[src/rtl/clk_div_pkg.sv]
// Shared types and constants for the programmable multi-channel clock divider.
package clk_div_pkg;

    typedef enum logic [1:0] {
        IDLE = 2'd0,
        HIGH = 2'd1,
        LOW  = 2'd2
    } ch_state_e;

    localparam int unsigned DEFAULT_HALF = 5;

endpackage

[src/rtl/clk_div_if.sv]
// Control and status bundle of the clock divider: per-channel enables, config writes, clocks and strobes.
interface clk_div_if #(
    parameter int unsigned NumCh    = 2,
    parameter int unsigned CntWidth = 16
);
    logic [NumCh-1:0]    en_i;
    logic [NumCh-1:0]    cfg_we_i;
    logic [CntWidth-1:0] cfg_half_i;
    logic                sync_i;
    logic [NumCh-1:0]    clk_o;
    logic [NumCh-1:0]    rise_o;
    logic [NumCh-1:0]    fall_o;
    logic [NumCh-1:0]    busy_o;
    logic [NumCh-1:0]    cfg_pending_o;

    modport master (
        output en_i, cfg_we_i, cfg_half_i, sync_i,
        input  clk_o, rise_o, fall_o, busy_o, cfg_pending_o
    );

    modport slave (
        input  en_i, cfg_we_i, cfg_half_i, sync_i,
        output clk_o, rise_o, fall_o, busy_o, cfg_pending_o
    );
endinterface

[src/rtl/clk_div_ch.sv]
// One divider channel: IDLE/HIGH/LOW machine, half-period counter, shadow
// register and edge strobes. Ratio updates land only on entry into HIGH.
module clk_div_ch
    import clk_div_pkg::*;
#(
    parameter int unsigned CntWidth    = 16,
    parameter int unsigned DefaultHalf = DEFAULT_HALF
) (
    input  logic                clk,
    input  logic                rst_n,
    input  logic                en_i,
    input  logic                we_i,
    input  logic [CntWidth-1:0] half_i,
    input  logic                sync_i,
    output logic                clk_o,
    output logic                rise_o,
    output logic                fall_o,
    output logic                busy_o,
    output logic                pend_o
);

    localparam logic [CntWidth-1:0] ONE      = CntWidth'(1);
    localparam logic [CntWidth-1:0] HALF_RST = CntWidth'(DefaultHalf);

    ch_state_e           state_q, state_d;
    logic [CntWidth-1:0] cnt_q, cnt_d;
    logic [CntWidth-1:0] act_q, act_d;
    logic [CntWidth-1:0] shd_q, shd_d;
    logic                pend_q, pend_d;
    logic                clk_q, clk_d;
    logic                rise_q, rise_d;
    logic                fall_q, fall_d;
    logic                busy_q, busy_d;

    logic [CntWidth-1:0] wr_val;
    logic                last;
    logic                enter_hi;

    assign wr_val = (half_i == '0) ? ONE : half_i;
    assign last   = (cnt_q == (act_q - ONE));

    // State register and registered outputs
    always_ff @(posedge clk or negedge rst_n) begin
        if (!rst_n) begin
            state_q <= IDLE;
            cnt_q   <= '0;
            act_q   <= HALF_RST;
            shd_q   <= HALF_RST;
            pend_q  <= 1'b0;
            clk_q   <= 1'b0;
            rise_q  <= 1'b0;
            fall_q  <= 1'b0;
            busy_q  <= 1'b0;
        end else begin
            state_q <= state_d;
            cnt_q   <= cnt_d;
            act_q   <= act_d;
            shd_q   <= shd_d;
            pend_q  <= pend_d;
            clk_q   <= clk_d;
            rise_q  <= rise_d;
            fall_q  <= fall_d;
            busy_q  <= busy_d;
        end
    end

    // Next-state: phase sequencing, sync realign, shadow write and apply
    always_comb begin
        state_d  = state_q;
        cnt_d    = cnt_q;
        act_d    = act_q;
        shd_d    = shd_q;
        pend_d   = pend_q;
        enter_hi = 1'b0;

        if (we_i) begin
            shd_d  = wr_val;
            pend_d = 1'b1;
        end

        unique case (state_q)
            IDLE: enter_hi = en_i;
            HIGH: begin
                if (sync_i && en_i) begin
                    enter_hi = 1'b1;
                end else if (last) begin
                    state_d = LOW;
                    cnt_d   = '0;
                end else begin
                    cnt_d = cnt_q + ONE;
                end
            end
            LOW: begin
                if (last) begin
                    cnt_d = '0;
                    if (en_i) enter_hi = 1'b1;
                    else      state_d  = IDLE;
                end else if (sync_i && en_i) begin
                    enter_hi = 1'b1;
                end else begin
                    cnt_d = cnt_q + ONE;
                end
            end
            default: state_d = IDLE;
        endcase

        // A write in the same cycle as entry goes straight into the active ratio
        if (enter_hi) begin
            state_d = HIGH;
            cnt_d   = '0;
            pend_d  = 1'b0;
            if (we_i)        act_d = wr_val;
            else if (pend_q) act_d = shd_q;
        end
    end

    // Output decode from the upcoming state
    always_comb begin
        clk_d  = (state_d == HIGH);
        rise_d = clk_d & ~clk_q;
        fall_d = ~clk_d & clk_q;
        busy_d = (state_d != IDLE);
    end

    assign clk_o  = clk_q;
    assign rise_o = rise_q;
    assign fall_o = fall_q;
    assign busy_o = busy_q;
    assign pend_o = pend_q;

endmodule

[src/rtl/clk_div_gen.sv]
// Multi-channel programmable clock generator: NumCh independent divider
// channels sharing the config bus and the global sync pulse.
module clk_div_gen
    import clk_div_pkg::*;
#(
    parameter int unsigned NumCh       = 2,
    parameter int unsigned CntWidth    = 16,
    parameter int unsigned DefaultHalf = DEFAULT_HALF
) (
    input  logic     clk_sys_in,
    input  logic     rst_sys_in,
    clk_div_if.slave bus
);

    logic [NumCh-1:0] clk_w;
    logic [NumCh-1:0] rise_w;
    logic [NumCh-1:0] fall_w;
    logic [NumCh-1:0] busy_w;
    logic [NumCh-1:0] pend_w;

    for (genvar c = 0; c < NumCh; c++) begin : g_ch
        clk_div_ch #(
            .CntWidth    (CntWidth),
            .DefaultHalf (DefaultHalf)
        ) u_ch (
            .clk    (clk_sys_in),
            .rst_n  (rst_sys_in),
            .en_i   (bus.en_i[c]),
            .we_i   (bus.cfg_we_i[c]),
            .half_i (bus.cfg_half_i),
            .sync_i (bus.sync_i),
            .clk_o  (clk_w[c]),
            .rise_o (rise_w[c]),
            .fall_o (fall_w[c]),
            .busy_o (busy_w[c]),
            .pend_o (pend_w[c])
        );
    end

    assign bus.clk_o         = clk_w;
    assign bus.rise_o        = rise_w;
    assign bus.fall_o        = fall_w;
    assign bus.busy_o        = busy_w;
    assign bus.cfg_pending_o = pend_w;

endmodule

[src/flat_wrapper.sv]
// flat-port wrapper written by rule: the top's interface ports become plain ports
module clk_div_gen_flat import clk_div_pkg::*;
#(
    parameter int unsigned NumCh       = 2,
    parameter int unsigned CntWidth    = 16,
    parameter int unsigned DefaultHalf = DEFAULT_HALF
)
  (clk_sys_in, rst_sys_in, bus_en_i, bus_cfg_we_i, bus_cfg_half_i, bus_sync_i, bus_clk_o, bus_rise_o, bus_fall_o, bus_busy_o, bus_cfg_pending_o);
  clk_div_if #(.NumCh(NumCh), .CntWidth(CntWidth)) bus_i ();
  input  logic clk_sys_in;
  input  logic rst_sys_in;
  input wire logic [$bits(bus_i.en_i)-1:0] bus_en_i;
  input wire logic [$bits(bus_i.cfg_we_i)-1:0] bus_cfg_we_i;
  input wire logic [$bits(bus_i.cfg_half_i)-1:0] bus_cfg_half_i;
  input wire logic [$bits(bus_i.sync_i)-1:0] bus_sync_i;
  output wire logic [$bits(bus_i.clk_o)-1:0] bus_clk_o;
  output wire logic [$bits(bus_i.rise_o)-1:0] bus_rise_o;
  output wire logic [$bits(bus_i.fall_o)-1:0] bus_fall_o;
  output wire logic [$bits(bus_i.busy_o)-1:0] bus_busy_o;
  output wire logic [$bits(bus_i.cfg_pending_o)-1:0] bus_cfg_pending_o;
  assign bus_i.en_i = bus_en_i;
  assign bus_i.cfg_we_i = bus_cfg_we_i;
  assign bus_i.cfg_half_i = bus_cfg_half_i;
  assign bus_i.sync_i = bus_sync_i;
  assign bus_clk_o = bus_i.clk_o;
  assign bus_rise_o = bus_i.rise_o;
  assign bus_fall_o = bus_i.fall_o;
  assign bus_busy_o = bus_i.busy_o;
  assign bus_cfg_pending_o = bus_i.cfg_pending_o;
  clk_div_gen #(.NumCh(NumCh), .CntWidth(CntWidth), .DefaultHalf(DefaultHalf)) u_core (.clk_sys_in(clk_sys_in), .rst_sys_in(rst_sys_in), .bus(bus_i));
endmodule
[config.mk]
export PLATFORM = asap7
export DESIGN_NAME = clk_div_gen_flat
export DESIGN_NICKNAME = d
export VERILOG_FILES = /design/src/rtl/clk_div_pkg.sv /design/src/rtl/clk_div_if.sv /design/src/rtl/clk_div_ch.sv /design/src/rtl/clk_div_gen.sv /design/src/flat_wrapper.sv
export SDC_FILE = /design/constraint.sdc
export NUM_CORES = 1
export LEC_CHECK = 0
export BUFFER_PORTS_ARGS = -buffer_cell BUFx4_ASAP7_75t_R
export CAP_MARGIN = 10
export CORE_MARGIN = 1.5
export CORE_UTILIZATION = 55
export CORNER = TC
export CTS_CLUSTER_DIAMETER = 10
export DETAILED_ROUTE_END_ITERATION = 16
export GPL_TIMING_DRIVEN = 0
export PLACE_DENSITY = 0.75
export SYNTH_ARGS = -nofsm -noshare
export SYNTH_HDL_FRONTEND = slang
export SYNTH_SLANG_ARGS = --single-unit
[constraint.sdc]
# times in ps, capacitances in fF
create_clock -name clk_sys_in -period 520 [get_ports clk_sys_in]
set_input_delay 26 -clock clk_sys_in [delete_from_list [all_inputs] [get_ports clk_sys_in]]
set_output_delay 26 -clock clk_sys_in [all_outputs]
set_load 10 [all_outputs]
==> results.md, run 1 <==
Outcome:
- The flow ran to the end, and the final reports show no timing, DRC or antenna violations.

Timing:
- The final number of setup-violating endpoints is 0.
- At the pin with the least slew margin, the transition time is about 80 ps.
- The number of pins exceeding their max-slew limit in the final report came to 0.
- Headroom to the max-slew limit came out at 0.750.
- In the post-route analysis, the smallest setup slack over all paths is approximately 18 ps.
- Subtracting the final worst setup slack from the clock period gives 502 ps.
- In the finished design, the share of the clock period the worst path needs comes to 0.965.
- The hold violation total from the final report is 0.
- The setup TNS is 0 ps.
- Across the routed clock network, the largest skew measured is about 5.9 ps.
- Setup repair after global routing left no endpoint under its margin.
- The peak clock frequency supported by timing is ~2000 MHz.

Drt:
- The via count is approximately 6900.
- The final routed DRC violation total is 0.
- For this block, the routed nets add up to about 1.8 mm of wire.
- The per-cell via count in the routed design is approximately 7.0.
- The first-pass iteration count of the detailed router is 4.
- The detail route stage leaves a number of antenna-violating nets equal to 0.
- Dividing the detail-routed wire length by the instance count gives around 1.9 um.
- The first routing iteration left 220 violations.

Yosys:
- Counting flops and latches in the post-synthesis netlist gives roughly 110.
- For this run, the number of Yosys warnings is 1.
- The mean area per synthesized cell is around 0.14 sq um.
- The number of cells produced by synthesis is 704.
- Of the synthesized area, sequential elements account for 0.420.
- The mapped cell area is ~100 sq um.
- The distinct cell type count after synthesis is 32.

Global route:
- The final global-route overflow total is 0.
- The largest net degree at the start of global routing is between 100 and 150.
- For this run, the total global-route usage over all layers was measured as 0.0834.
- The via count of the first global-routing pass is 6186.
- The first global-routing pass estimated ~3 mm of wire.

Floorplan:
- The standard-cell row count is 48.
- The die covers roughly 270 sq um.
- From bottom edge to top edge, the die measures between 15 and 20 um.
- The I/O pin count is 33.
- The floorplan step set the die width to ~16 um.
- For this configuration, the core starts out at a cell density of 0.566.
- The floorplan step defined a core boundary enclosing between 150 and 200 sq um.

Power:
- The power density relative to cell area is approximately 4700 nW/um^2.
- The analysis attributes to cell leakage a power of 0.0855 uW.
- The peak ir drop on the vdd network is roughly 0.0016 V.

Setup path:
- The type of the worst setup path is reg2reg.
- STA puts the critical path data arrival time at approximately 570 ps.
- Of all nets on the critical path, the largest fanout is 10.
- The worst setup path is launched from a register.
- For flop-to-flop paths, the worst setup slack is roughly 18 ps.
- The number of cells on the worst reg-to-reg path is 11.
- The endpoint of the worst register-to-register path is u_core.g_ch[0].u_ch.cnt_q[14]$_DFFE_PN0P_.
- STA classifies the critical path endpoint as a register.
- For the worst setup path, the data required time is 585 ps.
- The startpoint identified for the worst register-to-register timing path is u_core.g_ch[0].u_ch.act_q[0]$_DFFE_PN1P_.

Cells and area:
- The filler cell count is ~900.
- The filler-free cell count of the finished design is just under 1000.
- The share of final-layout standard cells stronger than drive strength 1 is 0.355.
- The number of antenna diodes in the final layout is 0.
- At the end of the flow the core is filled with cells to 0.661.
- The area occupied by registers is between 40 and 50 sq um.
- Summing all multi-input logic gate instances after layout gives 50.1 sq um.
- The area growth from synthesis to layout is 16.8%.
- In the final design database the tool counted around 920 nets.

CTS:
- The clock passes through at most 2 buffers.
- The tree is rooted in a BUFx4_ASAP7_75t_R.
- The clock latency reported for the late side of the worst-skew pair is 69 ps.
- The clock transition time at the flip-flop clock pins of the worst setup and hold paths is between 30 and 40 ps.
- The CTS tree is built.
- Counting the buffers created by CTS gives 9.
- The H-tree was split into 3 levels.
- The number of sinks handled by clock tree synthesis is between 100 and 150.
- The number of gates resized after CTS was 0.

Hold path:
- The count of cells along the worst hold path is 4.
- The startpoint identified for the worst hold timing path is bus_sync_i.
- The classification of the worst-slack hold path is in2reg.
- For hold timing, the worst endpoint is u_core.g_ch[0].u_ch.state_q[1]$_DFF_PN0_.

Job:
- Across the run, the number of max-cap violations was 0.

Placement:
- The post-placement setup slack is approximately 22 ps.
- After detailed placement, the design holds a cell count of between 900 and 1000.
- The number of buffers inserted by port buffering is 29.
- After legalization and detailed placement, the total HPWL measured ~1.4 mm.
- Routability-driven placement finished with a final weighted congestion of approximately 0.56.
==> cell families (layout without fill, tap and decap cells) <==
kind of cell           Yosys count  after routing  synth area share
AO/OA/AOI/OAI                  189            189             0.206
XOR/XNOR                        38             38            0.0625
buffers and inverters          112            197            0.0660
flip-flops                     108            108             0.420
other                            1            108          0.000449
AND/OR/NAND/NOR                256            256             0.245
==> cells in the mapped netlist <==
cell type                  n  area [sq um]
AOI221x1_ASAP7_75t_R       1         0.204
BUFx2_ASAP7_75t_R         40          2.92
AND5x2_ASAP7_75t_R         1         0.292
INVx1_ASAP7_75t_R         65          2.84
XOR2x2_ASAP7_75t_R         7          1.12
NAND2x1_ASAP7_75t_R       40          3.50
BUFx6f_ASAP7_75t_R         1         0.146
AOI21x1_ASAP7_75t_R       24          2.80
XNOR2x2_ASAP7_75t_R       31          4.97
AND4x1_ASAP7_75t_R        11          1.12
AO32x1_ASAP7_75t_R         4         0.467
AO211x2_ASAP7_75t_R        2         0.467
BUFx3_ASAP7_75t_R          6         0.525
NOR2x1_ASAP7_75t_R        73          6.39
OA211x2_ASAP7_75t_R       19          2.22
OR2x2_ASAP7_75t_R          7         0.612
OR3x1_ASAP7_75t_R         13          1.14
NOR3x1_ASAP7_75t_R         1         0.160
AO21x1_ASAP7_75t_R        41          3.59
AND5x1_ASAP7_75t_R         8         0.933
OR4x1_ASAP7_75t_R         10          1.02
DFFASRHQNx1_ASAP7_75t_R  108          40.9
AOI22x1_ASAP7_75t_R        2         0.292
OA21x2_ASAP7_75t_R        87          8.88
AND2x2_ASAP7_75t_R        32          2.80
OAI22x1_ASAP7_75t_R        3         0.437
OR5x1_ASAP7_75t_R          6         0.700
AO22x1_ASAP7_75t_R         1         0.131
NAND3x1_ASAP7_75t_R        7          1.12
AND3x1_ASAP7_75t_R        47          4.11
TIEHIx1_ASAP7_75t_R        1        0.0437
OAI21x1_ASAP7_75t_R        5         0.583
==> power breakdown <==
part / total, uW / internal (uW) / switching, uW
Clock: 130 / 40.2 / 90.0
Combinational: 159 / 84.7 / 74.6
Sequential: 251 / 218 / 32.7
==> flip-flops by register name (all words and copies together), names as in the netlist <==
register and cells:
u_core.g_ch.u_ch.busy_o 2, u_core.g_ch.u_ch.fall_o 2, u_core.g_ch.u_ch.state_q 4, u_core.g_ch.u_ch.pend_o 2
u_core.g_ch.u_ch.shd_q 32, u_core.g_ch.u_ch.rise_o 2, u_core.g_ch.u_ch.cnt_q 32, u_core.g_ch.u_ch.act_q 32
==> through the flow <==
stage	power, uW	hold slack [ps]	area [sq um]
finish	540	4.29	114
global route	559	1.00	114
CTS	538	0.403	112
detailed placement	408	48.9	108
global placement	405	49.3	108
floorplan	381	-0.668	102
==> worst max-delay path, stage by stage, from the launching register on <==
cell,delay [ps]
DFFASRHQNx1_ASAP7_75t_R,84
AND4x1_ASAP7_75t_R,39
BUFx3_ASAP7_75t_R,28
AND4x1_ASAP7_75t_R,35
XNOR2x2_ASAP7_75t_R,36
OR5x1_ASAP7_75t_R,45
OR5x1_ASAP7_75t_R,48
BUFx3_ASAP7_75t_R,26
AOI21x1_ASAP7_75t_R,38
NOR2x1_ASAP7_75t_R,50
BUFx3_ASAP7_75t_R,41
OA21x2_ASAP7_75t_R,23
==> placed cells by master (no fill, tap or decap), types with 2 or more instances in the layout <==
| master | instances |
|---|---|
| OAI22x1_ASAP7_75t_R | 3 |
| OA21x2_ASAP7_75t_R | 87 |
| BUFx3_ASAP7_75t_R | 6 |
| AND3x1_ASAP7_75t_R | 47 |
| OR5x1_ASAP7_75t_R | 6 |
| XOR2x2_ASAP7_75t_R | 7 |
| NAND2x1_ASAP7_75t_R | 40 |
| AOI22x1_ASAP7_75t_R | 2 |
| OR3x1_ASAP7_75t_R | 13 |
| AND2x2_ASAP7_75t_R | 32 |
| TIEHIx1_ASAP7_75t_R | 108 |
| OR4x1_ASAP7_75t_R | 10 |
| NOR2x1_ASAP7_75t_R | 73 |
| CKINVDCx6p67_ASAP7_75t_R | 2 |
| DFFASRHQNx1_ASAP7_75t_R | 108 |
| AND4x1_ASAP7_75t_R | 11 |
| BUFx4_ASAP7_75t_R | 38 |
| AO21x1_ASAP7_75t_R | 41 |
| OAI21x1_ASAP7_75t_R | 5 |
| BUFx2_ASAP7_75t_R | 79 |
| AO32x1_ASAP7_75t_R | 4 |
| AOI21x1_ASAP7_75t_R | 24 |
| BUFx24_ASAP7_75t_R | 2 |
| XNOR2x2_ASAP7_75t_R | 31 |
| AND5x1_ASAP7_75t_R | 8 |
| OA211x2_ASAP7_75t_R | 19 |
| AO211x2_ASAP7_75t_R | 2 |
| INVx1_ASAP7_75t_R | 65 |
| OR2x2_ASAP7_75t_R | 7 |
| NAND3x1_ASAP7_75t_R | 7 |
==> cell type report <==
cell class                 count  area share
tie                          108      0.0415
multi-input combinational    483       0.440
inverter                      65      0.0250
timing repair buffer          70      0.0586
clock inverter                 6      0.0117
clock buffer                   9     0.00807
tap                           96      0.0246
buffer                        47      0.0315
sequential                   108       0.360
==> how the worst max path moves through the flow <==
| stage | start | endpoint | depth (start not counted) |
|---|---|---|---|
| finish | u_core.g_ch[0].u_ch.act_q[0]$_DFFE_PN1P_ | u_core.g_ch[0].u_ch.cnt_q[14]$_DFFE_PN0P_ | 11 |
| global route | u_core.g_ch[0].u_ch.act_q[5]$_DFFE_PN0P_ | u_core.g_ch[0].u_ch.cnt_q[7]$_DFFE_PN0P_ | 11 |
| CTS | u_core.g_ch[0].u_ch.act_q[0]$_DFFE_PN1P_ | u_core.g_ch[0].u_ch.cnt_q[14]$_DFFE_PN0P_ | 11 |
| detailed placement | u_core.g_ch[0].u_ch.act_q[0]$_DFFE_PN1P_ | u_core.g_ch[0].u_ch.act_q[12]$_DFFE_PN0P_ | 11 |
| global placement | u_core.g_ch[0].u_ch.act_q[0]$_DFFE_PN1P_ | u_core.g_ch[0].u_ch.act_q[12]$_DFFE_PN0P_ | 11 |
| floorplan | u_core.g_ch[0].u_ch.act_q[0]$_DFFE_PN1P_ | u_core.g_ch[0].u_ch.act_q[8]$_DFFE_PN0P_ | 11 |
==> routing by layer <==
| layer | routed length [um] | GRT usage | share of wire | vias to the layer above |
|---|---|---|---|---|
| M6 | 0 | 0 | 0 | 0 |
| M1 | - | - | - | 2650 |
| M5 | 23 | 0.0156 | 0.013 | 0 |
| M4 | 141 | 0.0198 | 0.077 | 18 |
| M2 | 744 | 0.203 | 0.40 | 3881 |
| M3 | 928 | 0.168 | 0.50 | 372 |
| M7 | 0 | 0 | 0 | - |
==> timing repair <==
item | CTS | global route
endpoints found under the setup margin | 0 | 0
setup buffers | 0 | 0
endpoints found under the hold margin | 34 | 64
hold buffers | 27 | 12
(Power assumes the default switching activity.)
==> run 2: changes to the inputs <==
Settings changed: ABC_AREA set to 1, PLACE_DENSITY 0.75 to 0.74.
==> run 2 against run 1 <==
  * Maximum frequency rose by 14%
  * Final cell count grew 14%
  * Synthesized cell count is 20% higher
  * Clock-buffer cell count up 1
  * Sequential power is 2% higher
  * Area after synthesis is 18% higher
  * First-iteration DRC count is 37% lower
  * Via count grew 1.3%
  * Non-clock buffer count increased by 2
  * Clock skew is 1.4 ps higher
==> results.md, run 2 <==
Drt:
- The detailed-route wire length is 1.87 mm (was 1.84 mm).
- The total M3 wirelength after detailed routing is 908 um (was 928 um).
- The first-pass iteration count of the detailed router came to 4 (unchanged).
- The mean routed wirelength per cell came to 1.66 um (was 1.85 um).
- The per-cell via count in the routed design came to 6.23 (was 6.98).
- The total M4 wirelength after detailed routing was 119 um (was 141 um).
- The final routed DRC violation total is 0 (unchanged).
- The number of antenna-violating nets in the routed design is 0 (unchanged).
- The initial DRC count is 139 (was 220).
- The detailed-routing wirelength on M2 is 816 um (was 744 um).
- The via count is 7014 (was 6921).

Setup path:
- The peak per-stage delay on the critical path was 92 ps (was 84 ps).
- The slack of the worst reg-to-reg path is 78 ps (was 18 ps).
- The number of cells on the critical path is 14 (was 11).
- The slowest cell on the critical path is DFFASRHQNx1_ASAP7_75t_R (unchanged).
- The number of buffers and inverters on the critical path is 2 (was 3).
- The kind of launch point of the worst setup path is a register (unchanged).
- The endpoint of the worst register-to-register path is u_core.g_ch[1].u_ch.act_q[14]$_DFFE_PN0P_ (was u_core.g_ch[0].u_ch.cnt_q[14]$_DFFE_PN0P_).
- The first element of the critical path is u_core.g_ch[1].u_ch.act_q[4]$_DFFE_PN0P_ (was u_core.g_ch[0].u_ch.act_q[0]$_DFFE_PN1P_).
- The type of the worst setup path is reg2reg (unchanged).
- The number of cell instances on the worst register-to-register path is 14 (was 11).
- The type of element capturing the critical path is a register (unchanged).
- The largest fanout on the critical path is 10 (unchanged).
- The data required time at the worst endpoint is 571 ps (was 585 ps).
- The most common cell type on the critical path was NAND2x2_ASAP7_75t_R (was BUFx3_ASAP7_75t_R).
- The origin of the critical flop-to-flop path is u_core.g_ch[1].u_ch.act_q[4]$_DFFE_PN0P_ (was u_core.g_ch[0].u_ch.act_q[0]$_DFFE_PN1P_).
- The worst endpoint data arrival time is 493 ps (was 567 ps).
- Ordered list of cells on the worst path: NAND2x2, NOR2x2, NAND2x2, NOR2x2, XOR2x2, NAND2x1, NAND3x1, INVx1, NAND2x1, OAI21x1, AOI21x1, BUFx6f, OAI21x1, NAND2x2 (was AND4x1, BUFx3, AND4x1, XNOR2x2, OR5x1, OR5x1, BUFx3, AOI21x1, NOR2x1, BUFx3, OA21x2).
- The cell family contributing the most delay on the critical path is simple AND/OR/NAND/NOR gates (unchanged).

Cells and area:
- The filler cell count is 1128 (was 892).
- The area used by multi-input combinational logic is 62.9 sq um (was 50.1 sq um).
- The final instance area is 130 sq um (was 114 sq um).
- The final layout net count is 1038 (was 915).
- The share of final-layout standard cells stronger than drive strength 1 is 0.250 (was 0.355).
- The number of inserted diodes is 0 (unchanged).
- Registers with the most flip-flops: u_core.g_ch.u_ch.act_q (32), u_core.g_ch.u_ch.cnt_q (32), u_core.g_ch.u_ch.shd_q (32) (unchanged).
- The share of the core filled with cells came to 0.630 (was 0.661).
- The area growth from synthesis to layout is 13.5% (was 16.8%).
- The area occupied by registers is 40.9 sq um (unchanged).
- Commonest non-fill, non-tap cells in the layout: DFFASRHQNx1_ASAP7_75t_R, TIEHIx1_ASAP7_75t_R, INVx1_ASAP7_75t_R, NAND2x1_ASAP7_75t_R, NOR2x1_ASAP7_75t_R (was DFFASRHQNx1_ASAP7_75t_R, TIEHIx1_ASAP7_75t_R, OA21x2_ASAP7_75t_R, BUFx2_ASAP7_75t_R, NOR2x1_ASAP7_75t_R).

Power:
- The power after layout came to 752 uW (was 540 uW).
- The power density relative to cell area is 5790 nW/um^2 (was 4740 nW/um^2).
- The leakage dissipation is 0.0905 uW (was 0.0855 uW).
- The peak ir drop on the vdd network came to 0.00200 V (was 0.00164 V).

Timing:
- The number of pins exceeding their max-slew limit in the final report is 0 (unchanged).
- The final hold slack is 8.92 ps (was 4.29 ps).
- The shortest clock period the worst path allows after layout is 442 ps (was 502 ps).
- The final period utilization came to 0.850 (was 0.965).
- The setup skew after layout is 7.31 ps (was 5.89 ps).
- The hold violation total from the final report is 0 (unchanged).
- The final number of setup-violating endpoints is 0 (unchanged).
- Unrepaired setup endpoints after global routing: false (unchanged).
- The peak clock frequency supported by timing was 2260 MHz (was 1990 MHz).
- The relative max-transition margin is 0.635 (was 0.750).
- The setup TNS is 0 ps (unchanged).
- The transition time at the pin with the least slew margin came to 117 ps (was 80.2 ps).

Yosys:
- The number of cells produced by synthesis is 845 (was 704).
- Largest cells by area after synthesis: DFFASRHQNx1_ASAP7_75t_R, NAND2x1_ASAP7_75t_R, NOR2x1_ASAP7_75t_R, XOR2x2_ASAP7_75t_R, NAND3x1_ASAP7_75t_R (was DFFASRHQNx1_ASAP7_75t_R, OA21x2_ASAP7_75t_R, NOR2x1_ASAP7_75t_R, XNOR2x2_ASAP7_75t_R, AND3x1_ASAP7_75t_R).
- The area share of the largest cell type after synthesis is 0.357 (was 0.420).
- Ranking of synthesized cells by instance count: DFFASRHQNx1_ASAP7_75t_R, INVx1_ASAP7_75t_R, NAND2x1_ASAP7_75t_R, NOR2x1_ASAP7_75t_R, OAI21x1_ASAP7_75t_R (was DFFASRHQNx1_ASAP7_75t_R, OA21x2_ASAP7_75t_R, NOR2x1_ASAP7_75t_R).
- The total of flip-flops plus latches after synthesis was 108 (unchanged).
- The sequential share of the synthesized area is 0.357 (was 0.420).
- The cell type with the largest total area after synthesis is DFFASRHQNx1_ASAP7_75t_R (unchanged).
- The mapped cell area is 115 sq um (was 97.5 sq um).
- The most numerous cell in the Yosys netlist is DFFASRHQNx1_ASAP7_75t_R (unchanged).
- The post-synthesis async set-or-reset flop share was 1.00 (unchanged).
- The distinct cell type count after synthesis is 31 (was 32).
- The mean area per synthesized cell is 0.136 sq um (was 0.138 sq um).
- The total number of yosys warnings is 1 (unchanged).
- The prevailing post-synth register cell is DFFASRHQNx1_ASAP7_75t_R (unchanged).

Hold path:
- The critical hold path startpoint was bus_en_i[0] (was bus_sync_i).
- The classification of the worst-slack hold path is in2reg (unchanged).
- The count of cells along the worst hold path is 5 (was 4).
- The end of the worst hold path is u_core.g_ch[0].u_ch.state_q[0]$_DFF_PN0_ (was u_core.g_ch[0].u_ch.state_q[1]$_DFF_PN0_).

Placement:
- The number of buffers inserted by port buffering came to 30 (was 29).
- The post-detailed-placement cell area is 125 sq um (was 108 sq um).
- The routability congestion estimate from global placement is 0.555 (was 0.562).
- The total half-perimeter wirelength after legalization and detailed placement is 1.45 mm (was 1.36 mm).

Floorplan:
- The initial cell density of the core is 0.555 (was 0.566).
- The chip width was 17.4 um (was 16.3 um).
- The placeable core area is 206 sq um (was 172 sq um).
- The standard-cell row count is 53 (was 48).
- The area of the die is 304 sq um (was 266 sq um).
- The I/O pin count is 33 (unchanged).
- The die outline height is 17.4 um (was 16.3 um).

CTS:
- The number of buffers inserted to repair setup after CTS is 0 (unchanged).
- The CTS tree is built (unchanged).
- The clock latency reported for the late side of the worst-skew pair came to 71 ps (was 69 ps).
- The root cell of the clock tree is BUFx4_ASAP7_75t_R (unchanged).
- The clock buffer count from CTS is 9 (unchanged).
- The clock transition time at the flip-flop clock pins of the worst setup and hold paths came to 34 ps (about the same).
- The number of sinks handled by clock tree synthesis came to 108 (unchanged).
- The deepest level of the CTS H-tree is 3 (unchanged).
- The count of instances resized after the clock tree is built was 0 (unchanged).
- The buffer depth of the longest clock path is 2 (unchanged).

Global route:
- The wire length of the first global-routing pass is 3.07 mm (was 2.95 mm).
- The via count of the first global-routing pass is 6389 (was 6186).
- The aggregate global-route resource usage is 0.0770 (was 0.0834).
- The final global-route overflow total came to 0 (unchanged).
- The largest net degree at the start of global routing was 109 (unchanged).

Outcome:
- Run status: complete, no violations (unchanged).

Job:
- The number of maximum-capacitance violations is 0 (unchanged).
==> run 2: cell count changes in the layout (fill, tap and decap cells not counted), moves of 14 or more <==
cell / before / now
OAI21x1_ASAP7_75t_R: 5 / 56
NAND2x1_ASAP7_75t_R: 40 / 107
INVx1_ASAP7_75t_R: 65 / 107
AND3x1_ASAP7_75t_R: 47 / 12
OA21x2_ASAP7_75t_R: 87 / 5
NAND2x2_ASAP7_75t_R: 0 / 21
XNOR2x2_ASAP7_75t_R: 31 / 6
NAND3x1_ASAP7_75t_R: 7 / 45
NOR2x1_ASAP7_75t_R: 73 / 107
AND2x2_ASAP7_75t_R: 32 / 17
AOI21x1_ASAP7_75t_R: 24 / 38
OA211x2_ASAP7_75t_R: 19 / 0
XOR2x2_ASAP7_75t_R: 7 / 53
==> run 2: area by class of cell <==
cell class	instances	share of cell area
Buffer	67	0.0438
Clock buffer	10	0.00863
Clock inverter	6	0.00875
Inverter	112	0.0382
Multi-Input combinational cell	557	0.484
Sequential cell	108	0.315
Tap cell	106	0.0238
Tie cell	108	0.0363
Timing Repair Buffer	52	0.0415
==> run 2: worst register-to-register path: cells and delay by family (launching register included) <==
family / cells / stage delay [ps]
AOI/OAI and AO/OA: 3 / 81
DFF: 1 / 92
buffers and inverters: 2 / 58
and+or+nand+nor: 8 / 151
xor gates and xnor gates: 1 / 43
==> run 2: timing repair <==
| item | 4_1_cts | 5_1_grt |
|---|---|---|
| hold endpoints to repair | 26 | 59 |
| setup endpoints to repair | 0 | 0 |
| hold buffers | 15 | 5 |
==> run 2: kinds of logic (layout without fill, tap and decap cells) <==
family,Yosys count,count (layout),synth area share
xor+xnor,62,62,0.0872
compound gates,151,151,0.146
other cells,1,108,0.000382
buf+inv,179,247,0.0931
flops,108,108,0.357
simple gates,344,344,0.316
==> run 2: how the worst max path moves through the flow <==
| stage | end | slack [ps] |
|---|---|---|
| global route | u_core.g_ch[1].u_ch.act_q[14]$_DFFE_PN0P_ | 61 |
| CTS | u_core.g_ch[1].u_ch.act_q[14]$_DFFE_PN0P_ | 77 |
| floorplan | u_core.g_ch[1].u_ch.act_q[7]$_DFFE_PN0P_ | 115 |
| finish | u_core.g_ch[1].u_ch.act_q[14]$_DFFE_PN0P_ | 78 |
| detailed placement | u_core.g_ch[1].u_ch.act_q[8]$_DFFE_PN0P_ | 84 |
| global placement | u_core.g_ch[1].u_ch.act_q[10]$_DFFE_PN0P_ | 85 |
==> run 2: metal layers <==
layer / global-route usage / up-vias / part of all wire
M1: - / 2839 / -
M2: 0.197 / 3901 / 0.44
M3: 0.148 / 254 / 0.49
M4: 0.0175 / 20 / 0.064
M5: 0.0140 / 0 / 0.013
M6: 0 / 0 / 0
M7: 0 / - / 0
==> run 2: stage by stage <==
stage,instances,setup slack [ps]
after CTS,1119,77.1
after global routing,1126,60.6
after detailed placement,1088,84.1
after floorplan,952,115
after global placement,1088,84.6
final,1126,78.0
==> run 2: power by group <==
part	internal (uW)	switching (uW)	total, uW
clock	49.1	94.6	144
combinational	148	206	354
sequential	221	33.4	255
==> run 3: changes to the inputs <==
Clock period 520 ps to 435 ps, I/O delays scaled along.
==> run 3 against run 2 <==
  * Clock skew grew 0.43 ps
  * Combinational power grew 24%
  * Final area grew 1.1%
  * Clock-buffer cell count is the same
  * Non-clock buffer count grew 16
  * Clock power grew 19%
  * Register-to-register slack lost 64 ps
  * Final cell count grew 1.4%
  * Die area is the same
  * Hold slack lost 4.4 ps
  * Sequential power grew 18%
  * Global-route usage is essentially flat
  * Highest routed layer unchanged
==> results.md, run 3 (synthesis results as in run 2) <==
CTS:
- The root cell of the clock tree is BUFx4_ASAP7_75t_R (unchanged).
- The deepest level of the CTS H-tree came to 3 (unchanged).
- The clock transition time at the flip-flop clock pins of the worst setup and hold paths was 34 ps (about the same).
- The clock buffer count from CTS is 9 (unchanged).
- The number of sinks handled by clock tree synthesis is 108 (unchanged).
- The buffer depth of the longest clock path was 2 (unchanged).
- The CTS tree is built (unchanged).
- The clock latency reported for the late side of the worst-skew pair is 71 ps (about the same).

Setup path:
- The data required time at the worst endpoint is 484 ps (was 571 ps).
- The worst endpoint data arrival time is 470 ps (was 493 ps).
- The kind of launch point of the worst setup path was a register (unchanged).
- The type of element capturing the critical path is a register (unchanged).
- The largest fanout on the critical path is 10 (unchanged).
- The type of the worst setup path is reg2reg (unchanged).

Placement:
- The count of placed standard cells including taps was 1088 (unchanged).
- The routability congestion estimate from global placement was 0.555 (unchanged).
- The post-detailed-placement cell area is 125 sq um (unchanged).
- The number of buffers inserted by port buffering is 30 (unchanged).
- The total half-perimeter wirelength after legalization and detailed placement is 1.45 mm (unchanged).

Drt:
- The initial DRC count is 114 (was 139).
- The per-cell via count in the routed design came to 6.17 (was 6.23).
- The first-pass iteration count of the detailed router is 3 (was 4).
- The via count is 7049 (was 7014).
- The mean routed wirelength per cell is 1.65 um (was 1.66 um).
- The number of antenna-violating nets in the routed design is 0 (unchanged).
- The final routed DRC violation total is 0 (unchanged).
- The detailed-route wire length is 1.88 mm (was 1.87 mm).

Power:
- The leakage dissipation was 0.0924 uW (was 0.0905 uW).
- The power density relative to cell area is 6950 nW/um^2 (was 5790 nW/um^2).
- The peak ir drop on the vdd network is 0.00241 V (was 0.00200 V).

Global route:
- The largest net degree at the start of global routing was 109 (unchanged).
- The via count of the first global-routing pass came to 6412 (was 6389).
- The final global-route overflow total is 0 (unchanged).
- The aggregate global-route resource usage came to 0.0774 (was 0.0770).
- The wire length of the first global-routing pass came to 3.09 mm (was 3.07 mm).

Cells and area:
- Commonest non-fill, non-tap cells in the layout: DFFASRHQNx1_ASAP7_75t_R, TIEHIx1_ASAP7_75t_R, INVx1_ASAP7_75t_R, NAND2x1_ASAP7_75t_R, NOR2x1_ASAP7_75t_R (unchanged).
- Registers with the most flip-flops: u_core.g_ch.u_ch.act_q (32), u_core.g_ch.u_ch.cnt_q (32), u_core.g_ch.u_ch.shd_q (32) (unchanged).
- The final instance area is 131 sq um (was 130 sq um).
- The number of inserted diodes is 0 (unchanged).
- The share of final-layout standard cells stronger than drive strength 1 was 0.262 (was 0.250).
- The area growth from synthesis to layout came to 14.7% (was 13.5%).
- The share of the core filled with cells is 0.637 (was 0.630).
- The filler cell count is 1117 (was 1128).
- The filler-free cell count of the finished design is 1142 (was 1126).
- The final layout net count is 1054 (was 1038).

Timing:
- The number of pins exceeding their max-slew limit in the final report was 0 (unchanged).
- The hold violation total from the final report is 0 (unchanged).
- The setup skew after layout is 7.75 ps (was 7.31 ps).
- The final period utilization came to 0.967 (was 0.850).
- The final number of setup-violating endpoints is 0 (unchanged).
- The relative max-transition margin was 0.641 (was 0.635).
- Unrepaired setup endpoints after global routing: false (unchanged).
- The peak clock frequency supported by timing is 2380 MHz (was 2260 MHz).
- The transition time at the pin with the least slew margin was 115 ps (was 117 ps).
- The shortest clock period the worst path allows after layout is 420 ps (was 442 ps).
- The final hold slack is 4.51 ps (was 8.92 ps).

Floorplan:
- The initial cell density of the core is 0.555 (unchanged).
- The die outline height is 17.4 um (unchanged).
- The chip width came to 17.4 um (unchanged).
- The placeable core area is 206 sq um (unchanged).
- The I/O pin count was 33 (unchanged).
- The area of the die was 304 sq um (unchanged).
- The standard-cell row count is 53 (unchanged).

Hold path:
- The classification of the worst-slack hold path is in2reg (unchanged).

Job:
- The number of maximum-capacitance violations came to 0 (unchanged).

Outcome:
- Run status: complete, no violations (unchanged).
-- run 3: changes by cell type in the layout (fill, tap and decap cells not counted), sizes merged --
cell,change
BUF,+16
-- run 3: final timing paths --
| kind | cells after the start | slack (ps) | endpoint | from |
|---|---|---|---|---|
| max in group asynchronous | 7 | 246 | u_core.g_ch[0].u_ch.shd_q[2]$_DFFE_PN1P_ | rst_sys_in |
| min in group asynchronous | 5 | 11 | u_core.g_ch[1].u_ch.cnt_q[13]$_DFFE_PN0P_ | rst_sys_in |
| max | 15 | 15 | u_core.g_ch[1].u_ch.cnt_q[10]$_DFFE_PN0P_ | u_core.g_ch[1].u_ch.act_q[2]$_DFFE_PN1P_ |
| min | 5 | 5 | u_core.g_ch[0].u_ch.state_q[0]$_DFF_PN0_ | bus_en_i[0] |
| max reg2reg | 15 | 15 | u_core.g_ch[1].u_ch.cnt_q[10]$_DFFE_PN0P_ | u_core.g_ch[1].u_ch.act_q[2]$_DFFE_PN1P_ |
| min reg2reg | 1 | 61 | u_core.g_ch[0].u_ch.fall_o$_DFF_PN0_ | u_core.g_ch[0].u_ch.state_q[0]$_DFF_PN0_ |
-- run 3: critical path: stages, from the launching register on --
cell,delay (ps)
DFFASRHQNx1_ASAP7_75t_R,86
NAND2x2_ASAP7_75t_R,31
NOR2x2_ASAP7_75t_R,23
INVx2_ASAP7_75t_R,15
NOR2x1_ASAP7_75t_R,17
NAND2x1_ASAP7_75t_R,21
NAND3x1_ASAP7_75t_R,21
NAND2x1_ASAP7_75t_R,23
INVx1_ASAP7_75t_R,12
NAND2x1_ASAP7_75t_R,13
NOR2x1_ASAP7_75t_R,21
AOI21x1_ASAP7_75t_R,17
OAI21x1_ASAP7_75t_R,13
BUFx6f_ASAP7_75t_R,23
BUFx3_ASAP7_75t_R,36
AOI21x1_ASAP7_75t_R,22
-- run 3: final cells by class --
cell class                      instances  area, sq um  area share
Multi-Input combinational cell        557         62.9       0.479
Sequential cell                       108         40.9       0.312
Timing Repair Buffer                   68         6.79      0.0517
Buffer                                 67         5.70      0.0434
Inverter                              112         4.97      0.0378
Tie cell                              108         4.72      0.0359
Tap cell                              106         3.09      0.0235
Clock inverter                          6         1.14     0.00865
Clock buffer                           10         1.12     0.00854
-- run 3: per-layer routing --
| layer | vias to the layer above | track usage | share of wire | wire (um) |
|---|---|---|---|---|
| M7 | - | 0 | 0 | 0 |
| M6 | 0 | 0 | 0 | 0 |
| M5 | 0 | 0.0140 | 0.012 | 23 |
| M4 | 19 | 0.0179 | 0.067 | 126 |
| M3 | 248 | 0.149 | 0.49 | 917 |
| M2 | 3911 | 0.198 | 0.43 | 813 |
| M1 | 2871 | - | - | - |
-- run 3: report_power, final --
part / internal (uW) / leakage, uW / switching, uW
Sequential: 264 / 0.0176 / 37.8
Combinational: 187 / 0.0724 / 251
Clock: 58.7 / 0.00238 / 114
-- run 3: what timing repair did --
action	4_1_cts	5_1_grt
pin swaps	1	4
cloned	0	0
gates resized for setup	0	0
hold buffers	16	4
setup buffers	2	14
hold endpoints to repair	32	58
setup endpoints to repair	10	37
-- run 3: per-stage QoR --
step / total power [uW] / setup TNS, ps / worst slack (ps)
after global routing: 951 / 0 / 0.258
after floorplan: 683 / 0 / 29.7
after detailed placement: 731 / -2.66 / -0.873
final: 913 / 0 / 14.5
after CTS: 903 / 0 / 10.1
after global placement: 726 / -1.63 / -0.408
